===== src/rtl/cpu_module_ex_muldiv_pkg.sv =====
// Shared definitions for the EX-stage multiply/divide unit.
// Holds the MdOp encodings, the FSM state encoding and the iteration count
// of the radix-2 datapath.
package cpu_module_ex_muldiv_pkg;

  localparam int DATA_W  = 32;
  localparam int MD_ITER = 32;

  typedef enum logic [3:0] {
    MD_NONE  = 4'd0,
    MD_MULT  = 4'd1,
    MD_MULTU = 4'd2,
    MD_DIV   = 4'd3,
    MD_DIVU  = 4'd4,
    MD_MTHI  = 4'd5,
    MD_MTLO  = 4'd6,
    MD_MFHI  = 4'd7,
    MD_MFLO  = 4'd8
  } md_op_e;

  typedef enum logic [1:0] {
    ST_IDLE = 2'd0,
    ST_RUN  = 2'd1,
    ST_FIX  = 2'd2
  } md_state_e;

endpackage


===== src/rtl/cpu_module_ex_muldiv_md.sv =====
// cpu_module_md_core: iterative unsigned-magnitude multiply/divide datapath.
// One radix-2 shift-add (mult) or restoring shift-subtract (div) step per
// cycle while run is high; the sign-corrected result is valid once the last
// step has been taken.
// Ports:
//   clk, rst        clock, synchronous active-high reset
//   start           latch operands/flags and clear the step counter
//   run             take one step this cycle
//   is_div          1: divide (a = dividend, b = divisor), 0: multiply
//   neg_res         negate product / quotient
//   neg_rem         negate remainder
//   a_mag, b_mag    operand magnitudes
//   result          {HI, LO}: product, or {remainder, quotient}
//   done            high during the cycle that takes the final step
module cpu_module_md_core
  import cpu_module_ex_muldiv_pkg::*;
(
  input  logic        clk,
  input  logic        rst,
  input  logic        start,
  input  logic        run,
  input  logic        is_div,
  input  logic        neg_res,
  input  logic        neg_rem,
  input  logic [31:0] a_mag,
  input  logic [31:0] b_mag,
  output logic [63:0] result,
  output logic        done
);

  // work holds {acc, multiplier} for mult and {remainder, quotient} for div
  logic [63:0] work;
  logic [63:0] work_next;
  logic [31:0] opnd;
  logic [5:0]  count;
  logic        div_mode;
  logic        neg_res_q;
  logic        neg_rem_q;
  logic [32:0] add_sum;
  logic [32:0] rem_sh;
  logic [32:0] diff;

  always_comb begin
    add_sum = {1'b0, work[63:32]} + (work[0] ? {1'b0, opnd} : 33'd0);
    rem_sh  = {work[63:32], work[31]};
    // diff[32] set means the trial subtraction went negative: restore
    diff    = rem_sh - {1'b0, opnd};
    if (div_mode) begin
      if (diff[32]) work_next = {rem_sh[31:0], work[30:0], 1'b0};
      else          work_next = {diff[31:0], work[30:0], 1'b1};
    end else begin
      work_next = {add_sum, work[31:1]};
    end
  end

  always_ff @(posedge clk) begin
    if (rst) begin
      work      <= '0;
      opnd      <= '0;
      count     <= '0;
      div_mode  <= 1'b0;
      neg_res_q <= 1'b0;
      neg_rem_q <= 1'b0;
    end else if (start) begin
      work      <= {32'd0, (is_div ? a_mag : b_mag)};
      opnd      <= is_div ? b_mag : a_mag;
      count     <= '0;
      div_mode  <= is_div;
      neg_res_q <= neg_res;
      neg_rem_q <= neg_rem;
    end else if (run) begin
      work  <= work_next;
      count <= count + 6'd1;
    end
  end

  always_comb begin
    done = run && (count == 6'(MD_ITER - 1));
    if (div_mode) begin
      result = {(neg_rem_q ? -work[63:32] : work[63:32]),
                (neg_res_q ? -work[31:0]  : work[31:0])};
    end else begin
      result = neg_res_q ? -work : work;
    end
  end

endmodule


===== src/rtl/cpu_module_ex_muldiv.sv =====
// cpu_module_ex_muldiv: EX-stage MIPS-style HI/LO multiply/divide unit.
// IDLE -> RUN (32 steps) -> FIX (sign fix, HI/LO write) -> IDLE.
// Optional feature macro MDU_FAST_MULT_EN: MULT/MULTU complete in one cycle
// from IDLE; DIV/DIVU remain iterative.
// Ports:
//   clk, rst                clock, synchronous active-high reset
//   MdOp_ex                 op code (see md_op_e; 9..15 act as NONE)
//   RsData_ex, RtData_ex    forwarded operands
//   MdStall                 freeze request to the hazard unit
//   MdResult_ex             HI for MFHI, LO for MFLO, else 0
//   Hi, Lo                  architectural HI/LO registers
module cpu_module_ex_muldiv
  import cpu_module_ex_muldiv_pkg::*;
(
  input  logic        clk,
  input  logic        rst,
  input  logic [3:0]  MdOp_ex,
  input  logic [31:0] RsData_ex,
  input  logic [31:0] RtData_ex,
  output logic        MdStall,
  output logic [31:0] MdResult_ex,
  output logic [31:0] Hi,
  output logic [31:0] Lo
);

  md_state_e   state;
  md_state_e   state_next;
  logic        op_valid;
  logic        op_signed;
  logic        op_div;
  logic        op_iter;
  logic        start;
  logic        rs_neg;
  logic        rt_neg;
  logic        neg_res;
  logic [31:0] rs_mag;
  logic [31:0] rt_mag;
  logic [63:0] core_result;
  logic        core_done;

  always_comb begin
    op_valid  = (MdOp_ex != MD_NONE) && (MdOp_ex <= MD_MFLO);
    op_signed = (MdOp_ex == MD_MULT) || (MdOp_ex == MD_DIV);
    op_div    = (MdOp_ex == MD_DIV)  || (MdOp_ex == MD_DIVU);
`ifdef MDU_FAST_MULT_EN
    op_iter   = op_div;
`else
    op_iter   = op_div || (MdOp_ex == MD_MULT) || (MdOp_ex == MD_MULTU);
`endif
    start     = (state == ST_IDLE) && op_iter;
    rs_neg    = op_signed && RsData_ex[31];
    rt_neg    = op_signed && RtData_ex[31];
    rs_mag    = rs_neg ? -RsData_ex : RsData_ex;
    rt_mag    = rt_neg ? -RtData_ex : RtData_ex;
    // a zero divisor must leave the all-ones quotient unnegated
    neg_res   = (rs_neg ^ rt_neg) && !(op_div && (RtData_ex == 32'd0));
  end

  cpu_module_md_core u_core (
    .clk    (clk),
    .rst    (rst),
    .start  (start),
    .run    (state == ST_RUN),
    .is_div (op_div),
    .neg_res(neg_res),
    .neg_rem(rs_neg),
    .a_mag  (rs_mag),
    .b_mag  (rt_mag),
    .result (core_result),
    .done   (core_done)
  );

`ifdef MDU_FAST_MULT_EN
  logic [63:0] fast_prod;
  always_comb begin
    fast_prod = {{32{rs_neg}}, RsData_ex} * {{32{rt_neg}}, RtData_ex};
  end
`endif

  always_ff @(posedge clk) begin
    if (rst) state <= ST_IDLE;
    else     state <= state_next;
  end

  always_comb begin
    state_next = state;
    case (state)
      ST_IDLE: if (start)     state_next = ST_RUN;
      ST_RUN:  if (core_done) state_next = ST_FIX;
      ST_FIX:                 state_next = ST_IDLE;
      default:                state_next = ST_IDLE;
    endcase
  end

  always_ff @(posedge clk) begin
    if (rst) begin
      Hi <= '0;
      Lo <= '0;
    end else if (state == ST_FIX) begin
      {Hi, Lo} <= core_result;
    end else if (state == ST_IDLE) begin
      case (MdOp_ex)
        MD_MTHI: Hi <= RsData_ex;
        MD_MTLO: Lo <= RsData_ex;
`ifdef MDU_FAST_MULT_EN
        MD_MULT, MD_MULTU: {Hi, Lo} <= fast_prod;
`endif
        default: ;
      endcase
    end
  end

  always_comb begin
    MdStall     = (state != ST_IDLE) && op_valid;
    MdResult_ex = '0;
    if (state == ST_IDLE) begin
      if (MdOp_ex == MD_MFHI) MdResult_ex = Hi;
      if (MdOp_ex == MD_MFLO) MdResult_ex = Lo;
    end
  end

endmodule


===== config.mk =====
export PLATFORM = ihp-sg13g2
export DESIGN_NAME = cpu_module_ex_muldiv
export DESIGN_NICKNAME = d
export VERILOG_FILES = /design/src/rtl/cpu_module_ex_muldiv_pkg.sv /design/src/rtl/cpu_module_ex_muldiv_md.sv /design/src/rtl/cpu_module_ex_muldiv.sv
export SDC_FILE = /design/constraint.sdc
export NUM_CORES = 1
export LEC_CHECK = 0
export BUFFER_PORTS_ARGS = -buffer_cell sg13g2_buf_2
export CORE_ASPECT_RATIO = 1.5
export CORE_MARGIN = 20
export CORE_UTILIZATION = 30
export DETAILED_ROUTE_END_ITERATION = 8
export GPL_ROUTABILITY_DRIVEN = 0
export GPL_TIMING_DRIVEN = 0
export PLACE_DENSITY_LB_ADDON = 0.3
export SLEW_MARGIN = 40
export SYNTH_ARGS = -nofsm -noshare
export SYNTH_HDL_FRONTEND = slang
export SYNTH_SLANG_ARGS = --single-unit

===== constraint.sdc =====
create_clock -name clk -period 2.68 [get_ports clk]
set_input_delay 0.134 -clock clk [delete_from_list [all_inputs] [get_ports clk]]
set_output_delay 0.134 -clock clk [all_outputs]
set_load 0.02 [all_outputs]

===== ihp-sg13g2_excerpts/config.mk =====
# Some lines of ihp-sg13g2/config.mk
# The design's config.mk overrides what is set with ?=.
export DONT_USE_CELLS += \
sg13g2_lgcp_1 \
sg13g2_sighold \
sg13g2_slgcp_1 \
sg13g2_dfrbp_2
export IO_PLACER_V ?= Metal2
export IO_PLACER_H ?= Metal3
export CORE_MARGIN ?= 17.5
export PLACE_DENSITY ?= 0.65
export MIN_ROUTING_LAYER    ?= Metal2
export MAX_ROUTING_LAYER    ?= Metal5

===== ihp-sg13g2_excerpts/tech.lef =====
# Some lines of ihp-sg13g2/lef/sg13g2_tech.lef
LAYER Metal2
  TYPE ROUTING ;
  DIRECTION VERTICAL ;
  PITCH 0.48 ;
  WIDTH 0.20 ;
END Metal2
LAYER Metal3
  TYPE ROUTING ;
  DIRECTION HORIZONTAL ;
  PITCH 0.42 ;
  WIDTH 0.20 ;
END Metal3
LAYER Metal4
  TYPE ROUTING ;
  DIRECTION VERTICAL ;
  PITCH 0.48 ;
  WIDTH 0.20 ;
END Metal4
LAYER Metal5
  TYPE ROUTING ;
  DIRECTION HORIZONTAL ;
  PITCH 0.42 ;
  WIDTH 0.20 ;
END Metal5
# Some lines of ihp-sg13g2/lef/sg13g2_stdcell.lef
SITE CoreSite
  CLASS CORE ;
  SIZE 0.48 BY 3.78 ;
END CoreSite

===== ihp-sg13g2_excerpts/setRC.tcl =====
# Some lines of ihp-sg13g2/setRC.tcl
# kohm/um and pF/um, for estimates until the routed wires are extracted.
set_layer_rc -layer Metal2 -resistance 2.53519E-03 -capacitance 1.69121E-04
set_layer_rc -layer Metal3 -resistance 1.54329E-03 -capacitance 1.82832E-04
set_layer_rc -layer Metal4 -resistance 6.31424E-04 -capacitance 1.66454E-04
set_layer_rc -layer Metal5 -resistance 6.84051E-04 -capacitance 8.57431E-05
set_wire_rc -signal -resistance 2.07259E-03 -capacitance 1.73072E-04
set_wire_rc -clock -resistance 2.48603E-03 -capacitance 1.44812E-04

===== ihp-sg13g2_excerpts/cells.lib =====
/* Parts of the Liberty data used for synthesis and timing (excerpt, values as in the source).
   Cells: for some kinds of gate, the type with the most instances after synthesis (run 1). It also
   covers part of the worst setup path after layout (run 1). Some of that path's arcs have their
   delay table, in full. The other tables are samples, cut to their first index points. Other cells,
   attributes and tables are omitted. */
/* ihp-sg13g2/lib/sg13g2_stdcell_typ_1p20V_25C.lib */
library (sg13g2_stdcell_typ_1p20V_25C) {
  delay_model : table_lookup;
  capacitive_load_unit (1,pf);
  leakage_power_unit : "1pW";
  time_unit : "1ns";
  voltage_unit : "1V";
  nom_temperature : 25;
  nom_voltage : 1.2;
  operating_conditions (sg13g2_stdcell_typ_1p20V_25C) {
    process : 1;
    temperature : 25;
    voltage : 1.2;
  }
  power_lut_template (POWER_7x7ds1) {
    variable_1 : input_transition_time;
    variable_2 : total_output_net_capacitance;
  }
  lu_table_template (TIMING_DELAY_7x7ds1) {
    variable_1 : input_net_transition;
    variable_2 : total_output_net_capacitance;
  }
  cell (sg13g2_a21oi_1) {
    area : 9.072;
    cell_leakage_power : 114.477;
    pin (Y) {
      direction : "output";
      function : "!((A1*A2)+B1)";
      max_capacitance : 0.3;
    }
    pin (A1) {
      direction : "input";
      capacitance : 0.00301392;
    }
    pin (A2) {
      direction : "input";
      capacitance : 0.00304949;
    }
    pin (B1) {
      direction : "input";
      capacitance : 0.00287829;
    }
  }
  cell (sg13g2_and4_2) {
    area : 16.3296;
    pin (X) {
      direction : "output";
      function : "(A*B*C*D)";
      max_capacitance : 0.6;
      timing () {
        related_pin : "C";
        timing_sense : positive_unate;
        timing_type : combinational;
        cell_rise (TIMING_DELAY_7x7ds1) {
          index_1 ("0.0186, 0.0966, 0.174, 0.3294, 0.6408, 1.263, 2.5074");
          index_2 ("0.001, 0.0468, 0.078, 0.1296, 0.216, 0.36, 0.6");
          values ( \
            "0.164102, 0.26281, 0.310518, 0.384186, 0.50492, 0.704782, 1.03735", \
            "0.193103, 0.292539, 0.340481, 0.414482, 0.535171, 0.735165, 1.06751", \
            "0.216531, 0.317117, 0.364783, 0.438867, 0.559717, 0.759816, 1.09211", \
            "0.254728, 0.358528, 0.406767, 0.480894, 0.602009, 0.801888, 1.13449", \
            "0.314731, 0.423901, 0.473836, 0.548206, 0.669364, 0.869569, 1.20195", \
            "0.400302, 0.522698, 0.574139, 0.648452, 0.769316, 0.97, 1.30226", \
            "0.518775, 0.662981, 0.719697, 0.79917, 0.922077, 1.12172, 1.45368" \
          );
        }
      }
    }
    pin (A) {
      direction : "input";
      capacitance : 0.00237367;
    }
    pin (B) {
      direction : "input";
      capacitance : 0.00249258;
    }
    pin (C) {
      direction : "input";
      capacitance : 0.00249039;
    }
    pin (D) {
      direction : "input";
      capacitance : 0.0024971;
    }
  }
  cell (sg13g2_buf_1) {
    area : 7.2576;
    cell_leakage_power : 110.317;
    pin (X) {
      direction : "output";
      function : "A";
      max_capacitance : 0.3;
    }
    pin (A) {
      direction : "input";
      capacitance : 0.00226339;
    }
  }
  cell (sg13g2_nand2_1) {
    area : 7.2576;
    cell_leakage_power : 81.2456;
    pin (Y) {
      direction : "output";
      function : "!(A*B)";
      max_capacitance : 0.3;
      internal_power () {
        related_pin : "B";
        rise_power (POWER_7x7ds1) {
          index_1 ("0.0186, 0.0966");
          index_2 ("0.001, 0.0234, 0.039");
          values ( \
            "0.00191815, 0.00206323, 0.00203896", \
            "0.00176814, 0.00192937, 0.00193448" \
          );
        }
      }
    }
    pin (A) {
      direction : "input";
      capacitance : 0.00288593;
    }
    pin (B) {
      direction : "input";
      capacitance : 0.00297812;
    }
  }
  cell (sg13g2_or4_1) {
    area : 14.5152;
    pin (X) {
      direction : "output";
      function : "(A+B+C+D)";
      max_capacitance : 0.3;
      timing () {
        related_pin : "A";
        timing_sense : positive_unate;
        timing_type : combinational;
        cell_fall (TIMING_DELAY_7x7ds1) {
          index_1 ("0.0186, 0.0966, 0.174, 0.3294, 0.6408, 1.263, 2.5074");
          index_2 ("0.001, 0.0234, 0.039, 0.0648, 0.108, 0.18, 0.3");
          values ( \
            "0.186325, 0.273292, 0.314355, 0.376627, 0.47518, 0.635858, 0.90263", \
            "0.21251, 0.299456, 0.341238, 0.403, 0.501472, 0.662333, 0.928837", \
            "0.231399, 0.318971, 0.360401, 0.422785, 0.520952, 0.681753, 0.948369", \
            "0.259576, 0.349301, 0.391453, 0.454151, 0.552887, 0.713769, 0.980452", \
            "0.297874, 0.392412, 0.436033, 0.500334, 0.599201, 0.760749, 1.0277", \
            "0.342544, 0.448359, 0.494647, 0.560988, 0.661532, 0.823234, 1.09098", \
            "0.390952, 0.517973, 0.570618, 0.642783, 0.748923, 0.912335, 1.18113" \
          );
        }
      }
    }
    pin (A) {
      direction : "input";
      capacitance : 0.00258785;
    }
    pin (B) {
      direction : "input";
      capacitance : 0.00249715;
    }
    pin (C) {
      direction : "input";
      capacitance : 0.00246439;
    }
    pin (D) {
      direction : "input";
      capacitance : 0.00238229;
    }
  }
}

Word level (Yosys, flattened, before mapping)
Cells that the tools add are included.

operators by class
  add/sub/neg operators = 8
  magnitude comparators = 1
  equality and inequality tests = 13
  muxes and demuxes = 25
  bitwise operators = 1
  reduce and logical (&&, ||, !) cells = 25

operators with widths
  operator               count
  $mux W32               18
  $mux W64               4
  $neg A32 Y32           4
  $neg A64 Y64           1
  $add A32 B32 Y33       1
  $sub A33 B32 Y33       1
  $logic_not A32 Y1      1
  $eq A4 B3 Y1 const B   4
  $reduce_bool A2 Y1     5
  $eq A4 B2 Y1 const B   2
  $logic_and A1 B1 Y1    8
  $add A6 B1 Y6 const B  1
  $eq A6 B5 Y1 const B   1
  $reduce_and A2 Y1      3
  $eq A4 B1 Y1 const B   1
  $eq A4 B4 Y1 const B   1
  $le A4 B4 Y1 const B   1
  $logic_or A1 B1 Y1     4
  $mux W2                2
  $ne A2 B2 Y1 const B   2
  $pmux W2 S2            1
  $reduce_bool A4 Y1     1
  $eq A2 B1 Y1 const B   1
  $eq A2 B2 Y1 const B   1
  4 further kinds        4

storage, ports and cells
  register bits = 171
  input port bits = 70
  word-level logic and storage cells = 83

Logic depth before layout (Yosys ltp)
Gate-level depths: netlist (run 1).

  word-level depth = 7
  depth in mapped cells = 20
  gate-level depth less buffers = 13

By module
Synthesis (run 1) repeated with hierarchy kept, for this count alone.

second synthesis, totals
  cells, all modules = 2,616
  area, all modules = 31,890.8 sq um

by module, submodules not included
  module                times used  cells an instance  area each (sq um)  sequential area each (sq um)
  cpu_module_md_core    1           1,924              22,437.2           5,143.8
  cpu_module_ex_muldiv  1           692                9,453.6            3,233.3

Worst setup path after synthesis (run 1)
Ideal clock, no wire load.

  path type = reg-to-reg
  start point = reg u_core.work[32]
  end point = reg Hi[31]
  library setup time = 0.127 ns
  data arrival time = 2.171 ns
  slack = 0.382 ns
  cell stages (with the launch flop) = 18
  path buffers = 4
  clock period less this slack = 2.298 ns
  path through = dfrbpq_1 > buf_8 > buf_16 > nor4_2 > nand4_1 > or4_1 > buf_4 > nor4_2 > and4_1 > nand2_2 > or3_1 > buf_4 > nor4_2 > and2_1 > a21oi_1 > or2_1 > xnor2_1 > o21ai_1

on the way
  longest elaborated chain between the ends = 4

RTL lines
  item                                                 RTL line                                                      text
  from (decl)                                          cpu_module_ex_muldiv_md.sv:32                                 logic [63:0] work;
  from (signal assigned)                               cpu_module_ex_muldiv_md.sv:65                                 work <= {32'd0, (is_div ? a_mag : b_mag)};
  from (signal assigned)                               cpu_module_ex_muldiv_md.sv:72                                 work <= work_next;
  $neg A64 Y64 / $neg A32 Y32 (equally long branches)  cpu_module_ex_muldiv_md.sv:83, cpu_module_ex_muldiv_md.sv:80
  $mux W64 / $mux W32 (equally long branches)          cpu_module_ex_muldiv_md.sv:83, cpu_module_ex_muldiv_md.sv:80
  $mux W64 (*)                                         cpu_module_ex_muldiv_md.sv:79                                 if (div_mode) begin
  $mux W32 (*)                                         cpu_module_ex_muldiv.sv:99                                    end else if (state == ST_FIX) begin
  to (signal assigned)                                 cpu_module_ex_muldiv.sv:100                                   {Hi, Lo} <= core_result;
  to (signal assigned)                                 cpu_module_ex_muldiv.sv:103                                   MD_MTHI: Hi <= RsData_ex;
  to (decl)                                            cpu_module_ex_muldiv.sv:22                                    output logic [31:0] Hi,

Every way passes the cells marked *; elsewhere a longest branch is shown, timed or not.
A chain may end at the register's enable or synchronous reset.

Final worst setup path (run 1)
  start point = reg u_core.work[2]
  end point = reg Hi[22]

on the way
  longest elaborated chain between the ends = 4

RTL lines
  item          RTL line                       text
  $neg A64 Y64  cpu_module_ex_muldiv_md.sv:83  result = neg_res_q ? -work : work;
  $mux W64      cpu_module_ex_muldiv_md.sv:83
  $mux W64      cpu_module_ex_muldiv_md.sv:79
  $mux W32      cpu_module_ex_muldiv.sv:99

No other way between the ends.

Cells and area after synthesis (run 1), for the excerpt's cell types
instances and area
  library cell      count  total area (sq um)
  nand2_1           343    2,489.4
  buf_1             272    1,974.1
  a21oi_1           266    2,413.2
  or4_1             11     159.7
  other types (34)  1,664  23,948.9
  total             2,556  30,985.2

Worst setup path after layout (run 1), arc by arc
Extracted parasitics: loads include the wires, and delays are computed at the effective capacitance, not at the whole load.

start of the path
  path type = reg-to-reg
  clock arrival at the launching flip-flop = 0.2970 ns

arc by arc
  library cell  arc     edge in and out  wire delay to the input (ns)  slew at the input (ns)  fanout  load (pF)  cell delay (ns)
  dfrbpq_2      CLK->Q  rise->fall       0.0000                        0.0205                  1       0.0096     0.1794
  buf_8         A->X    fall->fall       0.0001                        0.0286                  4       0.0137     0.0722
  or4_1         B->X    fall->fall       0.0001                        0.0210                  1       0.0095     0.2152
  buf_8         A->X    fall->fall       0.0001                        0.0612                  4       0.0245     0.0916
  nor4_2        C->Y    fall->rise       0.0006                        0.0257                  2       0.0123     0.1614
  and4_2        C->X    rise->rise       0.0002                        0.1619                  2       0.0302     0.2763
  nand4_1       A->Y    rise->fall       0.0013                        0.0960                  1       0.0161     0.2085
  buf_2         A->X    fall->fall       0.0004                        0.2104                  2       0.0114     0.1440
  nor4_2        D->Y    fall->rise       0.0001                        0.0369                  2       0.0084     0.1131
  nand2b_1      B->Y    rise->fall       0.0001                        0.1342                  2       0.0062     0.0947
  buf_2         A->X    fall->fall       0.0000                        0.0596                  1       0.0174     0.1022
  or4_1         A->X    fall->fall       0.0005                        0.0394                  2       0.0116     0.2344
  nand2_2       B->Y    fall->rise       0.0001                        0.0688                  1       0.0114     0.0578
  buf_8         A->X    rise->rise       0.0001                        0.0440                  5       0.0798     0.0972
  nand2_2       A->Y    rise->fall       0.0008                        0.0521                  2       0.0106     0.0595
  nor4_2        C->Y    fall->rise       0.0001                        0.0518                  1       0.0066     0.1351
  nor2_2        A->Y    rise->fall       0.0000                        0.1290                  1       0.0074     0.0688
  xnor2_1       B->Y    fall->rise       0.0001                        0.0424                  1       0.0268     0.2105
  a21oi_2       A2->Y   rise->fall       0.0012                        0.2474                  1       0.0068     0.1154

at the end point
  data arrival time = 2.9406 ns
  required time = 2.8565 ns
  slack = -0.0841 ns

==> flow_summary.toml, run 1 <==
[flow_run]
max_cap_viol_count = 0

[global_route]
track_usage_pct = 11.6
grt_max_degree = 17
overflow = 0
grt_pass1_wl_um = 165000
antenna_found_initial = 3
grt_pass1_vias = 18934

[power]
pwr-share-comb_pct = 22.0
peakVddDrop_mv = 5.33
p_int_mw = 7.11
swShare_pct = 25.3
p_switching_mw = 2.41
power_frac_seq_pct = 38.0
power.total_mw = 9.53
leakage_nw = 4110
power.density_mw_per_mm2 = 244
clock_power_share_pct = 40.0

[floorplanning]
ioPinCount = 167
fp-row-count = 103
die_area_mm2 = 0.131
nWellTaps = 0
core_mm2 = 0.102
die_y_um = 434
die_w_um = 302
start_util_pct = 30.4

[drt]
ant_nets = 0
drc_errors = 0
dr_total_vias = 21319
drt_iter0_drc = 2097
totalWireLength_um = 120000
wl_per_cell_um = 37.9
avgViaCountPerCell = 6.72
dr.pass1.iters = 5

[layout]
fin_cells = 3171
postLayoutCoreUtil_pct = 38.3
nets = 3226
syn_to_final_growth_pct = 26.1
drive_above_1_share_pct = 12.7
fin_area_mm2 = 0.0391

[cts]
postCtsHoldBufs = 0
numCtsBuffers = 49
clkTransAtPathRegs_ns = 0.02
cts_root_buf = "buf_16"
htree_num_levels = 5
clkLatencyLatePin_ns = 0.31
cts_tree = "built"
cts_sinks = 171
cts_buffer_depth = 3

[outcome]
status = "finished, violations left"
failed_checks = "fanout limit, setup timing"

[worst_hold_path]
min_path_cells = 3
hold_path.class = "input pin to flip-flop"
min_to = "u_core.opnd[31]$_SDFFE_PP0P_"
min_from = "RtData_ex[31]"

[setup_path]
worstReg2RegStart = "u_core.work[2]$_SDFFE_PP0P_"
reg2reg_slack_ns = -0.08
worstPathArrival_ns = 2.94
worst_setup_path_start_kind = "flip-flop"
ff2ff_path_depth = 18
endpoint_kind = "flip-flop"
r2r-end = "Hi[22]$_SDFFE_PP0P_"
worst-setup-path-type = "flip-flop to flip-flop"
required_ns = 2.86
cp_max_fo = 5

[timing]
tightest_slew_ns = 0.721
whs_ns = 0.0898
rsz0062_at_grt = "true"
skew_ns = 0.0141
slew_viol_final = 0
setup_violations = 12
drv_fanout = 2
timing.final.crit_share_pct = 103
period_minus_slack_ns = 2.76
hold_violations = 0
max_freq_mhz = 362
setup_ws_ns = -0.0841
relSlewSlack_pct = 71.3
finalSetupTns_ns = -0.343

[synthesis]
synth.avg_cell_area_um2 = 12.1
synthFlopType = "dfrbpq_1"
netlist_top_cells_count = "343 x nand2_1, 272 x buf_1, 266 x a21oi_1"
synth.area.top_cells = "dfrbpq_1 27%, nand2_1 8.0%, xnor2_1 7.9%"
synth_top_area_cell = "dfrbpq_1"
synth_cell_types = 38
synth_warnings = 1
syn_area_mm2 = 0.0310
synth.most_common_cell = "nand2_1"
yosysSeqAreaShare_pct = 27.0
synthCells = 2556
yosysTopAreaCellShare_pct = 27.0
ys_seq_elements = 171

[place]
place_hpwl_um = 99000
pre_cts_ws_ns = -1.89
dp.cells = 3041
placed_area_mm2 = 0.0347
port_buffers = 133
## cell usage in the layout (no fill, tap or decap), types with 4 or more instances in the layout
master,n
and2_1,56
a221oi_1,24
buf_2,189
dfrbpq_2,13
mux2_1,67
nand3_1,79
xnor2_1,168
buf_16,65
antennanp,6
nor2b_2,7
nor2b_1,45
nor2_1,250
nand3b_1,7
inv_1,76
tiehi,171
nor3_1,71
and3_1,14
a22oi_1,79
and4_1,4
nand2_2,8
nor4_2,14
or4_1,11
o21ai_1,223
xor2_1,70
nor4_1,13
nor3_2,9
or2_1,27
a21o_1,20
a21oi_2,22
nand4_1,22
dfrbpq_1,158
buf_1,461
nor2_2,11
nand2_1,336
buf_8,38
a21oi_1,245
buf_4,14
nand2b_1,51
or3_1,14
## final cells by class
| cell class | instances | area, um2 |
|---|---|---|
| tie | 171 | 1240 |
| inverter | 69 | 386 |
| sequential | 171 | 8400 |
| multi-input combinational | 1976 | 19900 |
| antenna | 6 | 32.7 |
| clock inverter | 11 | 59.9 |
| buffer | 323 | 2910 |
| fill | 6753 | 63000 |
| timing repair buffer | 395 | 3980 |
| clock buffer | 49 | 2220 |
## power by group through the flow
| stage | clock, mW | combinational, mW | sequential, mW |
|---|---|---|---|
| floorplan | 0 | 1.13 | 3.64 |
| global placement | 0 | 1.63 | 3.64 |
| detailed placement | 0 | 1.73 | 3.64 |
| CTS | 3.80 | 1.87 | 3.62 |
| global route | 3.91 | 2.24 | 3.63 |
| finish | 3.81 | 2.09 | 3.62 |
## worst max path at each step
stage                                       startpoint                           end  slack [ns]  depth (start not counted)
after floorplan           u_core.work[32]$_SDFFE_PP0P_           Hi[31]$_SDFFE_PP0P_        0.38                         17
after global placement     u_core.work[0]$_SDFFE_PP0P_            Lo[1]$_SDFFE_PP0P_       -0.49                         13
after detailed placement   u_core.work[0]$_SDFFE_PP0P_  u_core.work[44]$_SDFFE_PP0P_       -1.89                         19
after CTS                  u_core.work[1]$_SDFFE_PP0P_           Hi[13]$_SDFFE_PP0P_       0.001                         18
after global routing       u_core.work[2]$_SDFFE_PP0P_           Hi[14]$_SDFFE_PP0P_       -0.18                         16
final                      u_core.work[2]$_SDFFE_PP0P_           Hi[22]$_SDFFE_PP0P_       -0.08                         18
## logic make-up (layout without fill, tap and decap cells)
group | after synthesis | in the layout | share of synthesized area, %
AO/OA/AOI/OAI | 616 | 616 | 19.2
XOR/XNOR | 238 | 238 | 11.1
buffers and inverters | 408 | 847 | 9.93
flip-flops | 171 | 171 | 27.0
multiplexers | 67 | 67 | 3.92
other | 1 | 177 | 0.0234
AND/OR/NAND/NOR | 1055 | 1055 | 28.7
## metal layers
metal   up-vias  track usage (%)  wire length (um)  part of all wire, %
Metal1     9704                -                 -                    -
Metal2    10080             30.3             56400                   47
Metal3     1489             15.4             45200                   38
Metal4       46             2.74             18400                   15
Metal5        -                0               244                 0.20
## sequential cells by signal (all words and copies together), names as in the netlist
register          cells
state                 2
u_core.div_mode       1
Hi                   32
u_core.neg_rem_q      1
u_core.neg_res_q      1
Lo                   32
u_core.opnd          32
u_core.work          64
u_core.count          6
## repair_timing
item,in CTS,in global routing
pin swaps,24,78
endpoints found under the setup margin,71,70
setup buffers,40,49
gates resized for setup,117,126
## worst max-delay path, stage by stage, from the launching register on
cell	delay, ns
dfrbpq_2	0.18
buf_8	0.07
or4_1	0.22
buf_8	0.09
nor4_2	0.16
and4_2	0.28
nand4_1	0.21
buf_2	0.14
nor4_2	0.11
nand2b_1	0.09
buf_2	0.10
or4_1	0.23
nand2_2	0.06
buf_8	0.10
nand2_2	0.06
nor4_2	0.14
nor2_2	0.07
xnor2_1	0.21
a21oi_2	0.12
No activity file was read; power rests on OpenSTA's default activity.
==> inputs of run 2 (changes only) <==
Settings changed: SETUP_SLACK_MARGIN set to 0.1.
==> flow_summary.toml, run 2 (synthesis gave the netlist of run 1 again) <==
[power]
peakVddDrop_mv = 5.31
power.density_mw_per_mm2 = 243
leakage_nw = 4080

[flow_run]
max_cap_viol_count = 0

[floorplanning]
start_util_pct = 30.4
nWellTaps = 0
die_area_mm2 = 0.131
die_y_um = 434
die_w_um = 302
ioPinCount = 167
fp-row-count = 103
core_mm2 = 0.102

[place]
pre_cts_ws_ns = -1.89
dp.cells = 3041
place_hpwl_um = 99000
port_buffers = 133

[cts]
cts_tree = "built"
clkTransAtPathRegs_ns = 0.02
htree_num_levels = 5
cts_sinks = 171
clkLatencyLatePin_ns = 0.31
postCtsHoldBufs = 0
numCtsBuffers = 49
cts_root_buf = "buf_16"
cts_buffer_depth = 3

[setup_path]
ff2ff_path_depth = 27
r2r-end = "u_core.work[44]$_SDFFE_PP0P_"
critPathBufInv = 15
cp_max_fo = 5
reg2reg_slack_ns = -0.17
cpLargestDelayFamily = "buffers and inverters"
worstPathArrival_ns = 2.99
endpoint_kind = "flip-flop"
startpoint = "u_core.work[38]$_SDFFE_PP0P_"
worst-setup-path-type = "flip-flop to flip-flop"
required_ns = 2.82
cp_slowest_stage_delay_ns = 0.18
worst_setup_path_start_kind = "flip-flop"
crit_top_cell = "buf_1"
worstReg2RegStart = "u_core.work[38]$_SDFFE_PP0P_"
crit_slowest_cell = "dfrbpq_2"

[drt]
ant_nets = 0
drc_errors = 0
dr_total_vias = 21561
dr.pass1.iters = 5
avgViaCountPerCell = 6.70
totalWireLength_um = 121000
drt_iter0_drc = 2144
wl_per_cell_um = 37.7

[global_route]
antenna_found_initial = 3
track_usage_pct = 11.7
overflow = 0
grt_pass1_vias = 19075
grt_pass1_wl_um = 166000
grt_max_degree = 17

[layout]
largest_register = "u_core.work"
layout.cells.most_common = "buf_1"
syn_to_final_growth_pct = 28.9
largest_reg_flops = 64
fill_cells = 6695
final_cell_mix = "464 x buf_1, 332 x nand2_1, 235 x a21oi_1"
nets = 3271
fin_cells = 3216
drive_above_1_share_pct = 14.7

[timing]
period_minus_slack_ns = 2.85
rsz0062_at_grt = "true"
slew_viol_final = 0
setup_ws_ns = -0.169
setup_violations = 18
skew_ns = 0.0107
drv_fanout = 2
finalSetupTns_ns = -0.760
relSlewSlack_pct = 71.5
tightest_slew_ns = 0.714
max_freq_mhz = 351
timing.final.crit_share_pct = 106
hold_violations = 0

[worst_hold_path]
min_to = "u_core.opnd[31]$_SDFFE_PP0P_"
min_from = "RtData_ex[31]"
min_path_cells = 3
hold_path.class = "input pin to flip-flop"

[outcome]
failed_checks = "fanout limit, setup timing"
status = "finished, violations left"
-- run 2: changes by cell type in the layout (fill, tap and decap cells not counted), moves of 10 or more --
cell / delta
a21oi_2: +10
nor2_2: +24
a21oi_1: -10
buf_2: +26
nor2_1: -24
-- run 2: power breakdown --
part           switching [mW]  total (mW)  internal, mW
Clock                    1.14        3.80          2.66
Combinational            1.29        2.30          1.01
Sequential             0.0276        3.62          3.59
-- run 2: layout make-up --
cell class              instances  area (um2)  share of cell area (%)
clock buffers                  49        2220                    5.56
diodes                          6        32.7                  0.0818
tie cells                     171        1240                    3.11
plain buffers                 339        3190                    7.99
flip-flops and latches        171        8390                    21.0
multi-input cells            1976       20000                    50.1
repair buffers                424        4420                    11.1
inverters                      69         383                   0.959
clock inverters                11        59.9                   0.150
-- run 2: tightest hold or removal path: cells and delay by family --
kind,cells,cell delay (ns)
buffers and inverters,1,0.10
and+or+nand+nor,1,0.06
AOI/OAI and AO/OA,1,0.06
-- run 2: timing repair --
action,4_1_cts,5_1_grt
setup buffers,68,41
setup endpoints to repair,77,71
gates resized for setup,191,125
pin swaps,49,89
-- run 2: metrics by stage --
| stage | util, % | instance area (um2) | power [mW] | hold WS (ns) |
|---|---|---|---|---|
| floorplan | - | 32200 | 4.77 | 0.288 |
| detailed placement | 34.1 | 34700 | 5.37 | 0.313 |
| global placement | 32.8 | 33400 | 5.27 | 0.302 |
| CTS | 38.0 | 38800 | 9.45 | 0.0389 |
| global route | 39.1 | 39900 | 9.98 | 0.0596 |
| finish | 39.1 | 39900 | 9.73 | 0.0905 |
-- run 2: worst max path at each step --
stage                                    to  cells past startpoint  slack, ns
2_1_floorplan           Hi[31]$_SDFFE_PP0P_                     17       0.38
3_3_place_gp             Lo[1]$_SDFFE_PP0P_                     13      -0.49
3_5_place_dp   u_core.work[44]$_SDFFE_PP0P_                     19      -1.89
4_1_cts        u_core.work[39]$_SDFFE_PP0P_                     21      -0.01
5_1_grt        u_core.work[44]$_SDFFE_PP0P_                     27      -0.29
6_report       u_core.work[44]$_SDFFE_PP0P_                     27      -0.17
-- run 2: routing by layer --
metal / vias to the layer above / routed length [um] / track usage [%]
Metal5: - / 156 / 0
Metal4: 26 / 18600 / 2.83
Metal3: 1589 / 45400 / 15.5
Metal2: 10152 / 57100 / 30.6
Metal1: 9794 / - / -
==> inputs of run 3 (changes only) <==
Settings changed: CTS_BUF_LIST set to sg13g2_buf_16, SKIP_CTS_REPAIR_TIMING set to 1.
==> flow_summary.toml, run 3 (synthesis gave the netlist of run 1 again) <==
[floorplanning]
core_mm2 = 0.102
ioPinCount = 167
die_y_um = 434
fp-row-count = 103
die_w_um = 302
die_area_mm2 = 0.131
nWellTaps = 0
start_util_pct = 30.4

[power]
clock_power_share_pct = 39.8
power.density_mw_per_mm2 = 243
leakage_nw = 4100
peakVddDrop_mv = 5.31
p_switching_mw = 2.41
pwr-share-comb_pct = 22.4
swShare_pct = 25.3
power_frac_seq_pct = 37.9
p_int_mw = 7.13

[cts]
cts_buffer_depth = 3
cts_sinks = 171
htree_num_levels = 5
numCtsBuffers = 49
cts_tree = "built"
clkTransAtPathRegs_ns = 0.02
clkLatencyLatePin_ns = 0.31
cts_root_buf = "buf_16"

[drt]
ant_nets = 0
dr.pass1.iters = 5
totalWireLength_um = 120000
drt_iter0_drc = 2119
avgViaCountPerCell = 6.67
drc_errors = 0
wl_per_cell_um = 37.7
dr_total_vias = 21178

[timing]
period_minus_slack_ns = 2.71
timing.final.crit_share_pct = 101
tightest_slew_ns = 0.710
setup_ws_ns = -0.0263
hold_violations = 0
whs_ns = 0.0882
rsz0062_at_grt = "true"
setup_violations = 7
finalSetupTns_ns = -0.0736
slew_viol_final = 0
relSlewSlack_pct = 71.7
skew_ns = 0.0118
max_freq_mhz = 370
drv_fanout = 1

[place]
place_hpwl_um = 99000
port_buffers = 133

[global_route]
antenna_found_initial = 3
track_usage_pct = 11.5
grt_pass1_vias = 18684
overflow = 0
grt_max_degree = 17
grt_pass1_wl_um = 163000

[setup_path]
worstPathArrival_ns = 2.88
reg2reg_slack_ns = -0.03
worst-setup-path-type = "flip-flop to flip-flop"
cp_max_fo = 5
endpoint_kind = "flip-flop"
required_ns = 2.85
worst_setup_path_start_kind = "flip-flop"

[outcome]
failed_checks = "fanout limit, setup timing"
status = "finished, violations left"

[layout]
final-seq-area_mm2 = 0.00838
n_antenna_cell = 0
multiInputGateArea_mm2 = 0.0200
layout.cells.most_common = "buf_1"
nets = 3236
syn_to_final_growth_pct = 27.0
fill_cells = 6738
largest_register = "u_core.work"
final_cell_mix = "445 x buf_1, 334 x nand2_1, 237 x a21oi_1"
drive_above_1_share_pct = 14.1
largest_reg_flops = 64

[flow_run]
max_cap_viol_count = 0

[worst_hold_path]
hold_path.class = "input pin to flip-flop"
## run 3: changes by cell type in the layout (fill, tap and decap cells not counted), moves of 2 or more
cell	change
nor2_1	+3
buf_1	-19
buf_2	-14
dfrbpq_1	+2
antennanp	-6
dfrbpq_2	-2
nand2_1	+2
buf_8	+4
buf_4	+3
nor2_2	-3
buf_16	-9
a21oi_1	+2
a21oi_2	-2
nand2_2	-2
## run 3: final timing paths
check                          startpoint                            to  cells past startpoint
max           u_core.work[2]$_SDFFE_PP0P_           Hi[22]$_SDFFE_PP0P_                     17
min                         RtData_ex[31]  u_core.opnd[31]$_SDFFE_PP0P_                      3
max reg2reg   u_core.work[2]$_SDFFE_PP0P_           Hi[22]$_SDFFE_PP0P_                     17
min reg2reg  u_core.count[4]$_SDFFE_PP0P_         state[1]$_SDFFE_PP0P_                      1
## run 3: cell type report
type | instances | area share, %
multi-input combinational | 1976 | 50.8
inverter | 69 | 0.969
timing repair buffer | 389 | 9.90
sequential | 171 | 21.3
buffer | 339 | 8.08
tie | 171 | 3.15
clock buffer | 49 | 5.65
clock inverter | 11 | 0.152
## run 3: through the flow
stage / utilization (%) / setup WS, ns / instance area, um2 / power [mW] / std cells
final: 38.6 / -0.0263 / 39300 / 9.55 / 3175
after global routing: 38.6 / -0.160 / 39300 / 9.81 / 3175
after CTS: 36.3 / -1.90 / 37000 / 9.15 / 3101
after detailed placement: 34.1 / -1.89 / 34700 / 5.37 / 3041
after global placement: 32.8 / -0.489 / 33400 / 5.27 / 2859
after floorplan: - / 0.382 / 32200 / 4.77 / 2726
## run 3: per-layer routing
layer / track usage [%] / wire length, um / share of wire, % / up-vias
Metal5: 0 / 241 / 0.20 / -
Metal4: 2.55 / 18200 / 15 / 30
Metal3: 15.3 / 45000 / 38 / 1460
Metal2: 30.2 / 56300 / 47 / 9967
Metal1: - / - / - / 9721
## run 3: power by group through the flow
stage / sequential [mW] / combinational (mW) / clock [mW]
after global placement: 3.64 / 1.63 / 0
after detailed placement: 3.64 / 1.73 / 0
final: 3.62 / 2.14 / 3.80
after global routing: 3.62 / 2.29 / 3.90
after CTS: 3.62 / 1.74 / 3.80
after floorplan: 3.64 / 1.13 / 0
## run 3: worst max-delay path: stages (launching register included)
cell      delay (ns)
dfrbpq_2        0.18
buf_8           0.07
or4_1           0.21
buf_8           0.09
nor4_2          0.17
and4_2          0.27
nand4_1         0.19
buf_2           0.15
nor4_2          0.13
nand2b_2        0.13
or4_1           0.24
nand2_2         0.06
buf_8           0.09
nand2_2         0.08
nor4_2          0.11
nor2_2          0.06
xnor2_1         0.22
a21oi_2         0.11
